[src/rtl/mdu_iter.sv]
// mdu_iter: iterative multiply/divide unit with architectural HI/LO registers.
// Signed and unsigned multiply use shift-add, one multiplier bit per cycle.
// Signed and unsigned divide use restoring division, one quotient bit per cycle.
// MTHI/MTLO write HI/LO directly in one cycle and never raise busy.
//
// Ports:
//   clk      rising-edge clock
//   rst_n    synchronous active-low reset
//   start    request, sampled only while busy=0
//   op       000 MULT, 001 MULTU, 010 DIV, 011 DIVU, 100 MTHI, 101 MTLO, 11x ignored
//   a, b     operands (a is also the MTHI/MTLO source)
//   flush    cancels the in-flight operation; takes priority over start
//   busy     a MULT/DIV is in progress
//   done     one-cycle pulse: HI/LO were updated at the preceding edge
//   div_zero qualified by done: the completed op was a divide by zero
//   hi, lo   architectural HI/LO registers
//
// state | meaning
// IDLE  | waiting for start; MTHI/MTLO complete here
// RUN   | one shift-add or restoring-divide step per cycle, WIDTH cycles
// FIX   | sign correction and HI/LO write-back
module mdu_iter #(
  parameter int WIDTH = 32,
  parameter int CNT_W = $clog2(WIDTH) + 1
) (
  input  logic             clk,
  input  logic             rst_n,
  input  logic             start,
  input  logic [2:0]       op,
  input  logic [WIDTH-1:0] a,
  input  logic [WIDTH-1:0] b,
  input  logic             flush,
  output logic             busy,
  output logic             done,
  output logic             div_zero,
  output logic [WIDTH-1:0] hi,
  output logic [WIDTH-1:0] lo
);

  localparam logic [1:0] S_IDLE = 2'd0;
  localparam logic [1:0] S_RUN  = 2'd1;
  localparam logic [1:0] S_FIX  = 2'd2;

  localparam logic [WIDTH-1:0]   ONE_W  = {{(WIDTH-1){1'b0}}, 1'b1};
  localparam logic [2*WIDTH-1:0] ONE_2W = {{(2*WIDTH-1){1'b0}}, 1'b1};
  localparam logic [CNT_W-1:0]   ONE_C  = {{(CNT_W-1){1'b0}}, 1'b1};

  logic [1:0]       state;
  logic [CNT_W-1:0] cnt;
  // acc_hi: product upper half / partial remainder
  // acc_lo: multiplier being consumed / dividend being shifted out, quotient shifted in
  logic [WIDTH-1:0] acc_hi;
  logic [WIDTH-1:0] acc_lo;
  logic [WIDTH-1:0] opnd;
  logic             is_div;
  logic             neg_p;
  logic             neg_r;
  logic             b_zero;

  logic             a_neg, b_neg;
  logic [WIDTH-1:0] a_mag, b_mag;
  logic [WIDTH:0]   mul_sum;
  logic [WIDTH:0]   div_shift;
  logic [WIDTH+1:0] div_diff;
  logic             div_ok;
  logic [2*WIDTH-1:0] prod, prod_fix;
  logic [WIDTH-1:0] quo_fix, rem_fix;

  always_comb begin
    a_neg = ~op[0] & a[WIDTH-1];
    b_neg = ~op[0] & b[WIDTH-1];
    a_mag = a_neg ? (~a + ONE_W) : a;
    b_mag = b_neg ? (~b + ONE_W) : b;

    mul_sum   = {1'b0, acc_hi} + (acc_lo[0] ? {1'b0, opnd} : {(WIDTH+1){1'b0}});
    div_shift = {acc_hi, acc_lo[WIDTH-1]};
    // The extra top bit is the borrow: set when the shifted remainder is below the divisor.
    div_diff  = {1'b0, div_shift} - {2'b00, opnd};
    div_ok    = ~div_diff[WIDTH+1];

    prod     = {acc_hi, acc_lo};
    prod_fix = neg_p ? (~prod + ONE_2W) : prod;
    quo_fix  = neg_p ? (~acc_lo + ONE_W) : acc_lo;
    // With a zero divisor the remainder ends up holding |a|, so restoring its sign yields a.
    rem_fix  = neg_r ? (~acc_hi + ONE_W) : acc_hi;
  end

  always_ff @(posedge clk) begin
    if (!rst_n) begin
      state    <= S_IDLE;
      cnt      <= '0;
      acc_hi   <= '0;
      acc_lo   <= '0;
      opnd     <= '0;
      is_div   <= 1'b0;
      neg_p    <= 1'b0;
      neg_r    <= 1'b0;
      b_zero   <= 1'b0;
      busy     <= 1'b0;
      done     <= 1'b0;
      div_zero <= 1'b0;
      hi       <= '0;
      lo       <= '0;
    end else begin
      done     <= 1'b0;
      div_zero <= 1'b0;
      if (flush) begin
        state <= S_IDLE;
        busy  <= 1'b0;
      end else begin
        case (state)
          S_IDLE: begin
            if (start) begin
              if (!op[2]) begin
                is_div <= op[1];
                neg_p  <= a_neg ^ b_neg;
                neg_r  <= a_neg;
                b_zero <= (b == '0);
                acc_hi <= '0;
                acc_lo <= op[1] ? a_mag : b_mag;
                opnd   <= op[1] ? b_mag : a_mag;
                cnt    <= CNT_W'(WIDTH);
                state  <= S_RUN;
                busy   <= 1'b1;
              end else if (!op[1]) begin
                if (op[0]) lo <= a;
                else       hi <= a;
                done <= 1'b1;
              end
            end
          end
          S_RUN: begin
            if (is_div) begin
              acc_hi <= div_ok ? div_diff[WIDTH-1:0] : div_shift[WIDTH-1:0];
              acc_lo <= {acc_lo[WIDTH-2:0], div_ok};
            end else begin
              acc_hi <= mul_sum[WIDTH:1];
              acc_lo <= {mul_sum[0], acc_lo[WIDTH-1:1]};
            end
            cnt <= cnt - ONE_C;
            if (cnt == ONE_C) state <= S_FIX;
          end
          S_FIX: begin
            if (is_div) begin
              lo <= b_zero ? {WIDTH{1'b1}} : quo_fix;
              hi <= rem_fix;
            end else begin
              hi <= prod_fix[2*WIDTH-1:WIDTH];
              lo <= prod_fix[WIDTH-1:0];
            end
            div_zero <= is_div & b_zero;
            done     <= 1'b1;
            busy     <= 1'b0;
            state    <= S_IDLE;
          end
          default: begin
            state <= S_IDLE;
            busy  <= 1'b0;
          end
        endcase
      end
    end
  end

endmodule

[config.mk]
export PLATFORM = ihp-sg13g2
export DESIGN_NAME = mdu_iter
export DESIGN_NICKNAME = d
export VERILOG_FILES = /design/src/rtl/mdu_iter.sv
export SDC_FILE = /design/constraint.sdc
export NUM_CORES = 1
export LEC_CHECK = 0
export BUFFER_PORTS_ARGS = -buffer_cell sg13g2_buf_2
export CORE_MARGIN = 20
export CORE_UTILIZATION = 60
export DETAILED_ROUTE_END_ITERATION = 8
export PLACE_DENSITY = 0.8
export SYNTH_ARGS = -nofsm -noshare
export SYNTH_HDL_FRONTEND = slang
export SYNTH_SLANG_ARGS = --single-unit
[constraint.sdc]
create_clock -name clk -period 5.92 [get_ports clk]
set_clock_uncertainty 0.1 [all_clocks]
set_input_delay 0.296 -clock clk [delete_from_list [all_inputs] [get_ports clk]]
set_output_delay 0.296 -clock clk [all_outputs]
set_load 0.02 [all_outputs]
=== After elaboration in Yosys (flattened, before gate mapping) ===
Cells that the tools add are included.

* Register bits: 175
* Latch bits: 0
* Memory bits (writable): 0
* Bits in read-only memories: 0
* Input bits: 71
* Output and inout port bits: 67
* Word-level logic and storage cells: 104
* Memories: 0

* Add/subtract/negate cells: 8
* Multiply operators: 0
* Div/mod/pow operators: 0
* Order comparisons: 0
* Equal/unequal tests: 10
* Shifts and indexed selects: 0
* Mux-type cells: 44
* Bitwise operators: 16
* Reductions and logical operators: 12

{| class="wikitable"
|+ Operator list
! kind !! number
|-
| two-way mux 32 bit || 25
|-
| one-hot mux 32 bit (2 select lines) || 4
|-
| adder 32 x 1 -> 32 bit, second input constant || 4
|-
| NOT 32 bit || 4
|-
| adder 64 x 1 -> 64 bit, second input constant || 1
|-
| two-way mux 64 bit || 1
|-
| NOT 64 bit || 1
|-
| subtractor 33 x 32 -> 34 bit || 1
|-
| adder 32 x 32 -> 33 bit || 1
|-
| logical NOT 32 bit || 1
|-
| inequality test 2 bit, second input constant || 7
|-
| two-way mux 6 bit || 2
|-
| one-hot mux 6 bit (2 select lines) || 1
|-
| AND reduction 6 bit || 2
|-
| AND reduction 4 bit || 2
|-
| NOT 1 bit || 7
|-
| equality test 6 x 1 -> 1 bit, second input constant || 1
|-
| two-way mux 2 bit || 3
|-
| AND reduction 3 bit || 2
|-
| subtractor 6 x 1 -> 6 bit, second input constant || 1
|-
| two-way mux 1 bit || 5
|-
| one-hot mux 1 bit (2 select lines) || 2
|-
| one-hot mux 2 bit (2 select lines) || 1
|-
| nonzero test 2 bit || 2
|-
| other kinds (7) || 9
|}

=== Depth between registers and ports, before layout ===
Gate-level depths: netlist (run 1).

* Depth in word-level cells: 7
* Gate-level depth with buffers: 19
* Gate-level depth less buffers: 12

=== Least setup slack after synthesis (run 1) ===
OpenSTA, ideal clock, no wires.

* Path type: reg-to-reg
* From: register acc_lo[0]
* To: register hi[27]
* Setup time: 0.119 ns
* Arrival time: 2.124 ns
* Required time: 5.701 ns
* Path slack: 3.577 ns
* Stages on the path, launching flop included: 19
* Path buffers: 6
* Period minus slack after synthesis: 2.343 ns
* Path through: dfrbpq_1 buf_16 or4_1 buf_4 or4_1 buf_4 or4_1 buf_4 nor4_2 nand4_1 a21oi_2 and2_1 buf_8 nand2b_2 buf_8 nand3_1 o21ai_1 o21ai_1 and3_1

* Cells in the longest elaborated chain, start to end: 5

{| class="wikitable"
|+ Ends and longest elaborated chain
! item !! line !! text
|-
| start, declared || 53 || <nowiki>logic [WIDTH-1:0] acc_lo;</nowiki>
|-
| start signal, assigned || 120 || <nowiki>acc_lo <= op[1] ? a_mag : b_mag;</nowiki>
|-
| start signal, assigned || 135 || <nowiki>acc_lo <= {acc_lo[WIDTH-2:0], div_ok};</nowiki>
|-
| start signal, assigned || 138 || <nowiki>acc_lo <= {mul_sum[0], acc_lo[WIDTH-1:1]};</nowiki>
|-
| NOT 64 bit || 82 || <nowiki>prod_fix = neg_p ? (~prod + ONE_2W) : prod;</nowiki>
|-
| adder 64 x 1 -> 64 bit || 82 ||
|-
| two-way mux 64 bit || 82 ||
|-
| two-way mux 32 bit || 144 || <nowiki>if (is_div) begin</nowiki>
|-
| one-hot mux 32 bit (2 select lines) || 111 || <nowiki>case (state)</nowiki>
|-
| end signal, assigned || 146 || <nowiki>hi <= rem_fix;</nowiki>
|-
| end signal, assigned || 148 || <nowiki>hi <= prod_fix[2*WIDTH-1:WIDTH];</nowiki>
|-
| end, declared || 36 || <nowiki>output logic [WIDTH-1:0] hi,</nowiki>
|}

No other way between the ends.
A chain may end at the register's enable or synchronous reset.

=== Worst setup path after layout (run 1) ===
* From: register acc_lo[0]
* To: register acc_hi[30]

* Cells in the longest elaborated chain, start to end: 4

{| class="wikitable"
|+ Ends and longest elaborated chain
! item !! line !! text
|-
| two-way mux 32 bit || 75 || <nowiki>mul_sum = {1'b0, acc_hi} + (acc_lo[0] ? {1'b0, opnd} : {(WIDTH+1){1'b0}});</nowiki>
|-
| adder 32 x 32 -> 33 bit || 75 ||
|-
| two-way mux 32 bit || 133 || <nowiki>if (is_div) begin</nowiki>
|-
| one-hot mux 32 bit (2 select lines) || 111 ||
|-
| end signal, assigned || 134 || <nowiki>acc_hi <= div_ok ? div_diff[WIDTH-1:0] : div_shift[WIDTH-1:0];</nowiki>
|-
| end signal, assigned || 137 || <nowiki>acc_hi <= mul_sum[WIDTH:1];</nowiki>
|-
| end, declared || 52 || <nowiki>logic [WIDTH-1:0] acc_hi;</nowiki>
|}

No other way between the ends.

==> metrics, run 1 <==
Gate power share 14.7%; core area just over 0.05 mm2; total grt overflow 0; clk sinks 175; P_leak 1200 nW; Worst path depth 19; Vias/cell 6.87; grt Metal3 use 22.5%; final setup vio count 0; clk slew on worst S/H paths 0.03 ns; maximum clock path buffer count 3; number of global-route vias before repair 17700; Vias 19100; worst-case reg-to-reg path depth 19; minimum clock period ~3.4 ns; Multi-input gate area between 0.015 and 0.02 mm2; Finished Cell Area 0.0341 mm2; Rel. slew slack between 80% and 90%; GRT Metal2 Usage 36.3%; die width about 270 um; Area after DPL 0.0325 mm2; number of H-tree levels 5; synth warn 1; # port buffers 137; Max Slew Vio Count 0; Metal2 Routed Length 38.4 mm; DRT iter0 DRCs approximately 1800; Max FO, Critical Path 8; Resized cells post-CTS 0; ANT nets after route 0; fill count roughly 2700; die height ~270 um; worst path arrival time 3.53 ns; internal power about 2.6 mW; Total GRT Usage between 10 and 15%; area fraction of the dominant cell type after synthesis 27.4%; sequential fraction of the synthesis area around 27%; Util after Layout between 60% and 70%; GP Congestion ~0.59; CP dominant cell by count buf_1; P&R area growth vs syn 8.69%; kind of critical path flop to flop; VDD IR-drop max 0.00227 V; Metal4 Resource Use GR 1.78%; Metal3 WL 35.3 mm; Avg Inst Size Synth 12.4 um2; Worst Setup End Kind flop; Post-Route Setup TNS 0 ns; pin count of the biggest net entering global routing 17; hold buffers post-CTS 0; later-pin clock latency in the skew report 0.38 ns; status complete, but fails checks; Yosys cell types 40; # rows 59; Num CTS Buffers between 40 and 50; share of layout cells above drive strength 1 7.87%; antenna violations before repair 0; first-pass GRT wire length approximately 130 mm; antenna cells 0; HPWL after detailed placement around 67 mm; IO Count 138; slowest cell on the critical path or4_1; CP Cell Sequence buf_1, buf_1, buf_1, buf_1, buf_1, buf_1, buf_1, nand2_1, a221oi_1, nor2_1, nor2_1, nand2_1, or4_1, and3_2, o21ai_1, nand2b_1, nor3_1, nand3b_1, nand4_1; post-DR wirelength/cell between 20 and 30 um; crit share post-route a little under three fifths; Worst Setup Start Kind flop; synth top area cells dfrbpq_1 27%, a21oi_1 8.3%, o21ai_1 7.8%, xnor2_1 7.6%, buf_1 6.0%; area of the mapped netlist 0.0313 mm2; # DRC 0; TritonRoute pass-1 iters 5; Worst path max stage delay 0.26 ns; violated checks max-fanout violations; initial core utilization between 60% and 70%; max-fanout violation count 1; Synth Register Bits roughly 180; Final #Nets 2841; RSZ-0062 raised after global routing false; final hold viol count 0; register area 0.00857 mm2; Die ar. 0.0721 mm2; Sw Share 23.2%; Hold Path Depth 3; Clock Power Share 36.6%; Max Fclk approximately 300 MHz; Switch Pwr between 0.7 and 0.8 mW; Top Usage Layer GRT Metal2; TAP cells 0; Worst-Margin Slew 0.489 ns; CP Data Required Time between 6 and 7 ns; Synth area leader dfrbpq_1; max-cap viol count 0; post-CTS setup repair buffer count 0; root buffer cell buf_8; crit path buf inv count 7; Cell Pwr Density between 100 and 150 mW/mm2; CTS tree built; Seq pwr share 48.7%; Metal4 routed WL between 9 and 10 mm; CP top delay family simple AND/OR/NAND/NOR gates; Detailed Route WL approximately 83 mm; cells after synthesis about 2500; Tightest Hold Check Type input port to flop
[path summary, 6_finish.rpt]
kind                                from                      end  slack [ns]
hold reg to reg      hi[23]$_SDFFE_PN0P_      hi[23]$_SDFFE_PN0P_        0.18
setup reg to reg  acc_lo[0]$_SDFFE_PN0P_  acc_hi[30]$_SDFFE_PN0P_        2.53
hold / removal                     a[10]      hi[10]$_SDFFE_PN0P_        0.10
setup / recovery  acc_lo[0]$_SDFFE_PN0P_  acc_hi[30]$_SDFFE_PN0P_        2.53
[power by group through the flow]
stage	Sequential, mW	Clock, mW	Combinational, mW
after floorplan	1.67	0	0.394
after global placement	1.68	0	0.473
after detailed placement	1.69	0	0.486
after CTS	1.67	1.25	0.490
after global routing	1.67	1.30	0.547
final	1.67	1.26	0.505
[per-stage QoR]
step                instances  total power, mW  hold WS (ns)  setup WS (ns)
finish                   2783             3.43         0.103           2.53
global route             2783             3.52        0.0656           2.24
CTS                      2783             3.41        0.0484           2.61
detailed placement       2719             2.17         0.179           2.65
global placement         2719             2.16         0.175           2.78
floorplan                2701             2.06         0.171           3.58
[cells in the mapped netlist]
| cell type | count |
|---|---|
| nor3_2 | 4 |
| buf_1 | 257 |
| mux2_1 | 46 |
| tiehi | 1 |
| dfrbpq_1 | 175 |
| and4_1 | 5 |
| inv_1 | 73 |
| nor3_1 | 84 |
| a21o_1 | 48 |
| inv_2 | 3 |
| nand2_1 | 246 |
| and2_1 | 30 |
| nand3b_1 | 12 |
| buf_8 | 10 |
| nand2b_1 | 61 |
| a21oi_1 | 285 |
| a221oi_1 | 42 |
| nand2_2 | 2 |
| nand4_1 | 33 |
| nand3_1 | 63 |
| buf_2 | 55 |
| a22oi_1 | 61 |
| or4_1 | 13 |
| nor2b_2 | 1 |
| nor4_1 | 21 |
| buf_4 | 28 |
| buf_16 | 1 |
| nor2b_1 | 48 |
| and3_2 | 1 |
| xor2_1 | 58 |
| and3_1 | 18 |
| nand2b_2 | 2 |
| xnor2_1 | 163 |
| nor4_2 | 9 |
| o21ai_1 | 270 |
| or2_1 | 28 |
| a21oi_2 | 7 |
| or3_1 | 17 |
| nor2_1 | 242 |
| nor2_2 | 4 |
[tightest hold or removal path, cell delays in order]
cell and delay [ns]:
buf_2 0.09, a21oi_1 0.08, a21oi_1 0.07
[flip-flops by register name, summed over array words and instances (netlist names)]
name / flops
div_zero: 1
acc_lo: 32
busy: 1
hi: 32
is_div: 1
lo: 32
cnt: 6
done: 1
acc_hi: 32
state: 2
b_zero: 1
neg_p: 1
opnd: 32
neg_r: 1
[cell usage in the layout (no fill, tap or decap), types with 88 or more instances in the layout]
cell type,Yosys,final
a21oi_1,285,285
inv_1,73,88
dfrbpq_1,175,175
o21ai_1,270,270
buf_2,55,137
tiehi,1,175
nor2_1,242,242
buf_1,257,232
xnor2_1,163,163
nand2_1,246,246
[final cells by class]
cell class / instances / area share [%]
inverter: 76 / 1.23
multi-input combinational: 1924 / 56.6
timing repair buffer: 369 / 8.59
clock inverter: 15 / 0.240
sequential: 175 / 25.2
clock buffer: 49 / 4.42
tie: 175 / 3.73
[routing by layer]
| metal | vias up | share of wire, % |
|---|---|---|
| Metal5 | - | 0.51 |
| Metal4 | 57 | 11 |
| Metal3 | 1283 | 42 |
| Metal2 | 8799 | 46 |
| Metal1 | 8985 | - |
[kinds of logic (layout without fill, tap and decap cells)]
family / count (synthesis) / after routing / synth area share [%]
xor+xnor: 221 / 221 / 10.2
flops: 175 / 175 / 27.4
buf+inv: 427 / 509 / 11.1
compound gates: 713 / 713 / 22.4
mux: 46 / 46 / 2.66
simple gates: 944 / 944 / 26.2
other cells: 1 / 175 / 0.0232
Note: power is estimated with default switching activity, not from simulation.
==> run 2, diff against run 1 <==
clock period = 3.44 ns   (was 5.92 ns; I/O delays follow)
==> metrics, run 2 (synthesis gave the netlist of run 1 again) <==
later-pin clock latency in the skew report 0.38 ns (about the same); commonest non-fill, non-tap cell in the layout a21oi_1 (unchanged); Overall Power 5.92 mW (was 3.43 mW); VDD IR-drop max 0.00569 V (was 0.00227 V); clk slew on worst S/H paths 0.03 ns (about the same); TAP cells 0 (unchanged); number of global-route vias before repair 17800 (was 17700); crit share post-route 92.4% (was 57.2%); fill count 2640 (was 2689); final hold viol count 0 (unchanged); RSZ-0062 raised after global routing false (unchanged); CP top delay family simple AND/OR/NAND/NOR gates (unchanged); total grt overflow 0 (unchanged); Top Usage Layer GRT Metal2 (unchanged); DRT iter0 DRCs 2195 (was 1817); share of layout cells above drive strength 1 7.85% (was 7.87%); crit path buf inv count 4 (was 7); ANT nets after route 0 (unchanged); Resized cells post-CTS 0 (unchanged); IO Count 138 (unchanged); Util after Layout 67.2% (was 67.0%); antenna violations before repair 0 (unchanged); Worst-Margin Slew 0.620 ns (was 0.489 ns); slowest cell on the critical path nand4_1 (was or4_1); initial core utilization 61.6% (unchanged); die height 269 um (unchanged); GRT Metal2 Usage 36.8% (was 36.3%); Tightest Hold Check Type input port to flop (unchanged); violated checks max-fanout violations (unchanged); # rows 59 (unchanged); Worst Setup End Kind flop (unchanged); final setup vio count 0 (unchanged); Detailed Route WL 84.4 mm (was 83.1 mm); P&R area growth vs syn 9.11% (was 8.69%); max-fanout violation count 1 (unchanged); Post-Route Setup TNS 0 ns (unchanged); core area 0.0508 mm2 (unchanged); register area 0.00857 mm2 (unchanged); max-cap viol count 0 (unchanged); Vias 19300 (was 19100); most frequent cells in the layout 285 x a21oi_1, 270 x o21ai_1, 246 x nand2_1, 242 x nor2_1, 232 x buf_1 (unchanged); kind of critical path flop to flop (unchanged); Worst Setup Start Kind flop (unchanged); Final #Nets 2849 (was 2841); post-DR wirelength/cell 30.3 um (was 29.9 um); Worst path max stage delay 0.33 ns (was 0.26 ns); P_leak 1210 nW (was 1200 nW); # DRC 0 (unchanged); Max FO, Critical Path 7 (was 8); HPWL after detailed placement 68.0 mm (was 67.0 mm); Vias/cell 6.90 (was 6.87); clk sinks 175 (unchanged); worst path arrival time 3.33 ns (was 3.53 ns); Max Fclk 315 MHz (was 295 MHz); TritonRoute pass-1 iters 5 (unchanged); die width 269 um (unchanged); Cell Pwr Density 173 mW/mm2 (was 101 mW/mm2); CP Data Required Time 3.59 ns (was 6.06 ns); CTS tree built (unchanged); Max Slew Vio Count 0 (unchanged); Total GRT Usage 15.0% (was 14.7%); Metal4 Resource Use GR 2.12% (was 1.78%); hold buffers post-CTS 8 (was 0); pin count of the biggest net entering global routing 17 (unchanged); post-CTS setup repair buffer count 0 (unchanged); Die ar. 0.0721 mm2 (unchanged); Rel. slew slack 75.3% (was 80.5%); minimum clock period 3.18 ns (was 3.39 ns); first-pass GRT wire length 126 mm (was 125 mm); # port buffers 137 (unchanged); antenna cells 0 (unchanged); root buffer cell buf_8 (unchanged); status complete, but fails checks (unchanged); GP Congestion 0.585 (was 0.593); CP Cell Sequence buf_1, nor2_1, o21ai_1, nand4_1, a21o_1, a21oi_2, nor3_2, or4_1, and4_1, buf_1, a21o_1, buf_1, buf_1, nor4_1, a22oi_1, nand4_1 (was buf_1, buf_1, buf_1, buf_1, buf_1, buf_1, buf_1, nand2_1, a221oi_1, nor2_1, nor2_1, nand2_1, or4_1, and3_2, o21ai_1, nand2b_1, nor3_1, nand3b_1, nand4_1); maximum clock path buffer count 3 (unchanged); Num CTS Buffers 49 (unchanged); CP dominant cell by count buf_1 (unchanged); Multi-input gate area 0.0193 mm2 (unchanged); number of H-tree levels 5 (unchanged); grt Metal3 use 22.6% (was 22.5%)
-- run 2: changes by cell type in the layout (fill, tap and decap cells not counted) --
cell	previous run	this run
dlygate4sd3_1	0	8
-- run 2: final cells by class --
class / count / share of cell area, %
Multi-Input combinational cell: 1924 / 56.4
Sequential cell: 175 / 25.1
Timing Repair Buffer: 377 / 8.94
Clock buffer: 49 / 4.40
Tie cell: 175 / 3.72
Inverter: 76 / 1.23
Clock inverter: 15 / 0.239
-- run 2: path summary, 6_finish.rpt --
kind | slack (ns) | cells past startpoint | end | start
worst max register to register | 0.26 | 16 | acc_hi[30]$_SDFFE_PN0P_ | acc_hi[0]$_SDFFE_PN0P_
worst min-delay path | 0.04 | 4 | b_zero$_SDFFE_PN0P_ | b[30]
worst max-delay path | 0.26 | 16 | acc_hi[30]$_SDFFE_PN0P_ | acc_hi[0]$_SDFFE_PN0P_
worst min register to register | 0.19 | 2 | hi[23]$_SDFFE_PN0P_ | hi[23]$_SDFFE_PN0P_
-- run 2: routing by layer --
| layer | routed length, um | part of all wire [%] |
|---|---|---|
| Metal4 | 10300 | 12 |
| Metal3 | 36000 | 43 |
| Metal2 | 37900 | 45 |
| Metal5 | 252 | 0.30 |
-- run 2: power by group --
group | internal (mW) | total, mW | switching [mW]
clock | 1.40 | 2.16 | 0.764
sequential | 2.83 | 2.88 | 0.0486
combinational | 0.317 | 0.886 | 0.568
-- run 2: worst reg2reg max path: cells and delay by family, from the launching register on --
| family | cells | stage delay, ns |
|---|---|---|
| compound gates | 5 | 0.87 |
| buf+inv | 4 | 0.70 |
| flops | 1 | 0.24 |
| simple gates | 7 | 1.17 |
-- run 2: metrics by stage --
step           cell area (um2)  hold slack [ns]  setup WS (ns)  cells
4_1_cts                  34200          0.00622          0.380   2791
5_1_grt                  34200          0.00582          0.148   2791
6_report                 34200           0.0400          0.262   2791
2_1_floorplan            32600            0.171           1.10   2701
3_3_place_gp             32500            0.175          0.529   2719
3_5_place_dp             32500            0.182          0.412   2719
==> run 3, diff against run 2 <==
ABC_AREA = 1   (was not set)
PLACE_DENSITY = 0.81   (was 0.8)
TNS_END_PERCENT = 100   (was not set)
==> metrics, run 3 <==
maximum clock path buffer count 3 (unchanged); CP dominant cell by count nor2_2 (was buf_1); # port buffers 137 (unchanged); most frequent cells in the layout 471 x buf_1, 332 x nor2_1, 264 x nand2_1, 260 x a21oi_1, 244 x o21ai_1 (was 285 x a21oi_1, 270 x o21ai_1, 246 x nand2_1, 242 x nor2_1, 232 x buf_1); area of the mapped netlist 0.0271 mm2 (was 0.0313 mm2); # DRC 0 (unchanged); TritonRoute pass-1 iters 7 (was 5); slowest cell on the critical path dfrbpq_2 (was nand4_1); Max Slew Vio Count 0 (unchanged); Final #Nets 3114 (was 2849); cells after synthesis 2332 (was 2527); Rel. slew slack 75.3% (about the same); number of H-tree levels 5 (unchanged); CP Data Required Time 3.59 ns (about the same); Overall Power 6.10 mW (was 5.92 mW); violated checks max-fanout violations, negative setup slack (was max-fanout violations); VDD IR-drop max 0.00883 V (was 0.00569 V); area fraction of the dominant cell type after synthesis 31.6% (was 27.4%); post-DR wirelength/cell 29.9 um (was 30.3 um); Multi-input gate area 0.0161 mm2 (was 0.0193 mm2); register area 0.00858 mm2 (was 0.00857 mm2); fill count 1912 (was 2640); final non-filler cell total 3056 (was 2791); pin count of the biggest net entering global routing 17 (unchanged); die width 253 um (was 269 um); GP Congestion 0.600 (was 0.585); synth top area cells dfrbpq_1 32%, a21oi_1 9.5%, nor2_1 9.4%, nand2_1 8.6%, o21ai_1 8.2% (was dfrbpq_1 27%, a21oi_1 8.3%, o21ai_1 7.8%, xnor2_1 7.6%, buf_1 6.0%); status complete, but fails checks (unchanged); Worst Setup End Kind flop (unchanged); DRT iter0 DRCs 2248 (was 2195); Max FO, Critical Path 3 (was 7); antenna cells 0 (unchanged); ys flop type dfrbpq_1 (unchanged); sequential fraction of the synthesis area 31.6% (was 27.4%); final setup vio count 63 (was 0); clk slew on worst S/H paths 0.04 ns (was 0.03 ns); P_leak 830 nW (was 1210 nW); Worst Setup Start Kind flop (unchanged); synth warn 1 (unchanged); top cells by count, synth 352 x nor2_1, 322 x nand2_1, 284 x a21oi_1, 244 x o21ai_1, 216 x inv_1 (was 285 x a21oi_1, 270 x o21ai_1, 257 x buf_1, 246 x nand2_1, 242 x nor2_1); first-pass GRT wire length 133 mm (was 126 mm); minimum clock period 4.09 ns (was 3.18 ns); root buffer cell buf_8 (unchanged); Total GRT Usage 18.0% (was 15.0%); share of layout cells above drive strength 1 12.9% (was 7.85%); Synth area leader dfrbpq_1 (unchanged); Tightest Hold Check Type input port to flop (unchanged); Max Fclk 245 MHz (was 315 MHz); Worst path max stage delay 0.20 ns (was 0.33 ns); max-cap viol count 0 (unchanged); core area 0.0441 mm2 (was 0.0508 mm2); RSZ-0062 raised after global routing true (was false); P&R area growth vs syn 27.1% (was 9.11%); later-pin clock latency in the skew report 0.39 ns (was 0.38 ns); Avg Inst Size Synth 11.6 um2 (was 12.4 um2); Num CTS Buffers 49 (unchanged); Vias/cell 6.65 (was 6.90); HPWL after detailed placement 63.2 mm (was 68.0 mm); Cell Pwr Density 177 mW/mm2 (was 173 mW/mm2); max-fanout violation count 1 (unchanged); Yosys cell types 35 (was 40); placed instance count 2766 (was 2719); Post-Route Setup TNS -19.04 ns (was 0 ns); ANT nets after route 0 (unchanged); final hold viol count 0 (unchanged); IO Count 138 (unchanged); PnR worst setup slack -0.647 ns (was 0.262 ns); clk sinks 175 (unchanged); worst path arrival time 4.24 ns (was 3.33 ns); Detailed Route WL 91.4 mm (was 84.4 mm); crit share post-route 119% (was 92.4%); Vias 20300 (was 19300); # rows 55 (was 59); initial core utilization 61.5% (was 61.6%); commonest non-fill, non-tap cell in the layout buf_1 (was a21oi_1); Worst-Margin Slew 0.620 ns (about the same); CTS tree built (unchanged); die height 253 um (was 269 um); TAP cells 0 (unchanged); Place WS -0.162 ns (was 0.412 ns); total grt overflow 0 (unchanged); kind of critical path flop to flop (unchanged); Synth Register Bits 175 (unchanged); number of global-route vias before repair 18600 (was 17800); most common cell in the synthesized netlist nor2_1 (was a21oi_1); antenna violations before repair 0 (unchanged); Die ar. 0.0638 mm2 (was 0.0721 mm2); Util after Layout 78.2% (was 67.2%)
==> run 3: path summary, 6_finish.rpt <==
kind	startpoint	endpoint	slack [ns]	cells past startpoint
min reg2reg	cnt[2]$_SDFFE_PN0P_	cnt[2]$_SDFFE_PN0P_	0.22	2
min	a[15]	opnd[15]$_SDFFE_PN0P_	0.03	4
max	acc_lo[1]$_SDFFE_PN0P_	hi[22]$_SDFFE_PN0P_	-0.65	39
max reg2reg	acc_lo[1]$_SDFFE_PN0P_	hi[22]$_SDFFE_PN0P_	-0.65	39
==> run 3: cell families (layout without fill, tap and decap cells) <==
group	count (synthesis)	after routing	share of synthesized area (%)
and+or+nand+nor	1049	1049	31.5
other	1	175	0.0267
buffers and inverters	408	958	10.5
xor gates and xnor gates	95	95	5.08
AOI/OAI and AO/OA	604	604	21.3
DFF	175	175	31.6
==> run 3: layout make-up <==
class / count / area share (%)
multi-input cells: 1748 / 46.8
tie cells: 175 / 3.68
clock inverters: 15 / 0.237
repair buffers: 661 / 16.2
inverters: 233 / 3.83
clock buffers: 49 / 4.36
flip-flops and latches: 175 / 24.9
==> run 3: routing by layer <==
metal	wire (um)	share of wire (%)	up-vias	track usage (%)
Metal3	36800	40	1978	26.4
Metal1	-	-	9083	-
Metal5	855	0.94	-	0.112
Metal2	37400	41	9142	41.9
Metal4	16400	18	131	5.70
==> run 3: stage by stage <==
| step | area (um2) | hold slack, ns |
|---|---|---|
| 2_1_floorplan | 28400 | 0.175 |
| 3_3_place_gp | 30300 | 0.191 |
| 3_5_place_dp | 30300 | 0.206 |
| 4_1_cts | 34100 | 0.00256 |
| 5_1_grt | 34500 | 0.0186 |
| 6_report | 34500 | 0.0257 |
==> run 3: timing repair <==
item	4_1_cts	5_1_grt
endpoints found under the hold margin	11	1
pin swaps	11	56
cloned	0	0
setup buffers	254	60
endpoints found under the setup margin	53	87
hold buffers	14	1
gates resized for setup	27	135
==> run 3: report_power, final <==
| part | internal, mW | switching [mW] |
|---|---|---|
| clock | 1.40 | 0.795 |
| sequential | 2.83 | 0.0446 |
| combinational | 0.403 | 0.624 |
| total | 4.63 | 1.46 |
==> run 3: worst max-delay path: cells and delay by family (launching register included) <==
| kind | cells | cell delay (ns) |
|---|---|---|
| DFF | 1 | 0.20 |
| and+or+nand+nor | 27 | 2.74 |
| buffers and inverters | 8 | 0.45 |
| AOI/OAI and AO/OA | 4 | 0.49 |
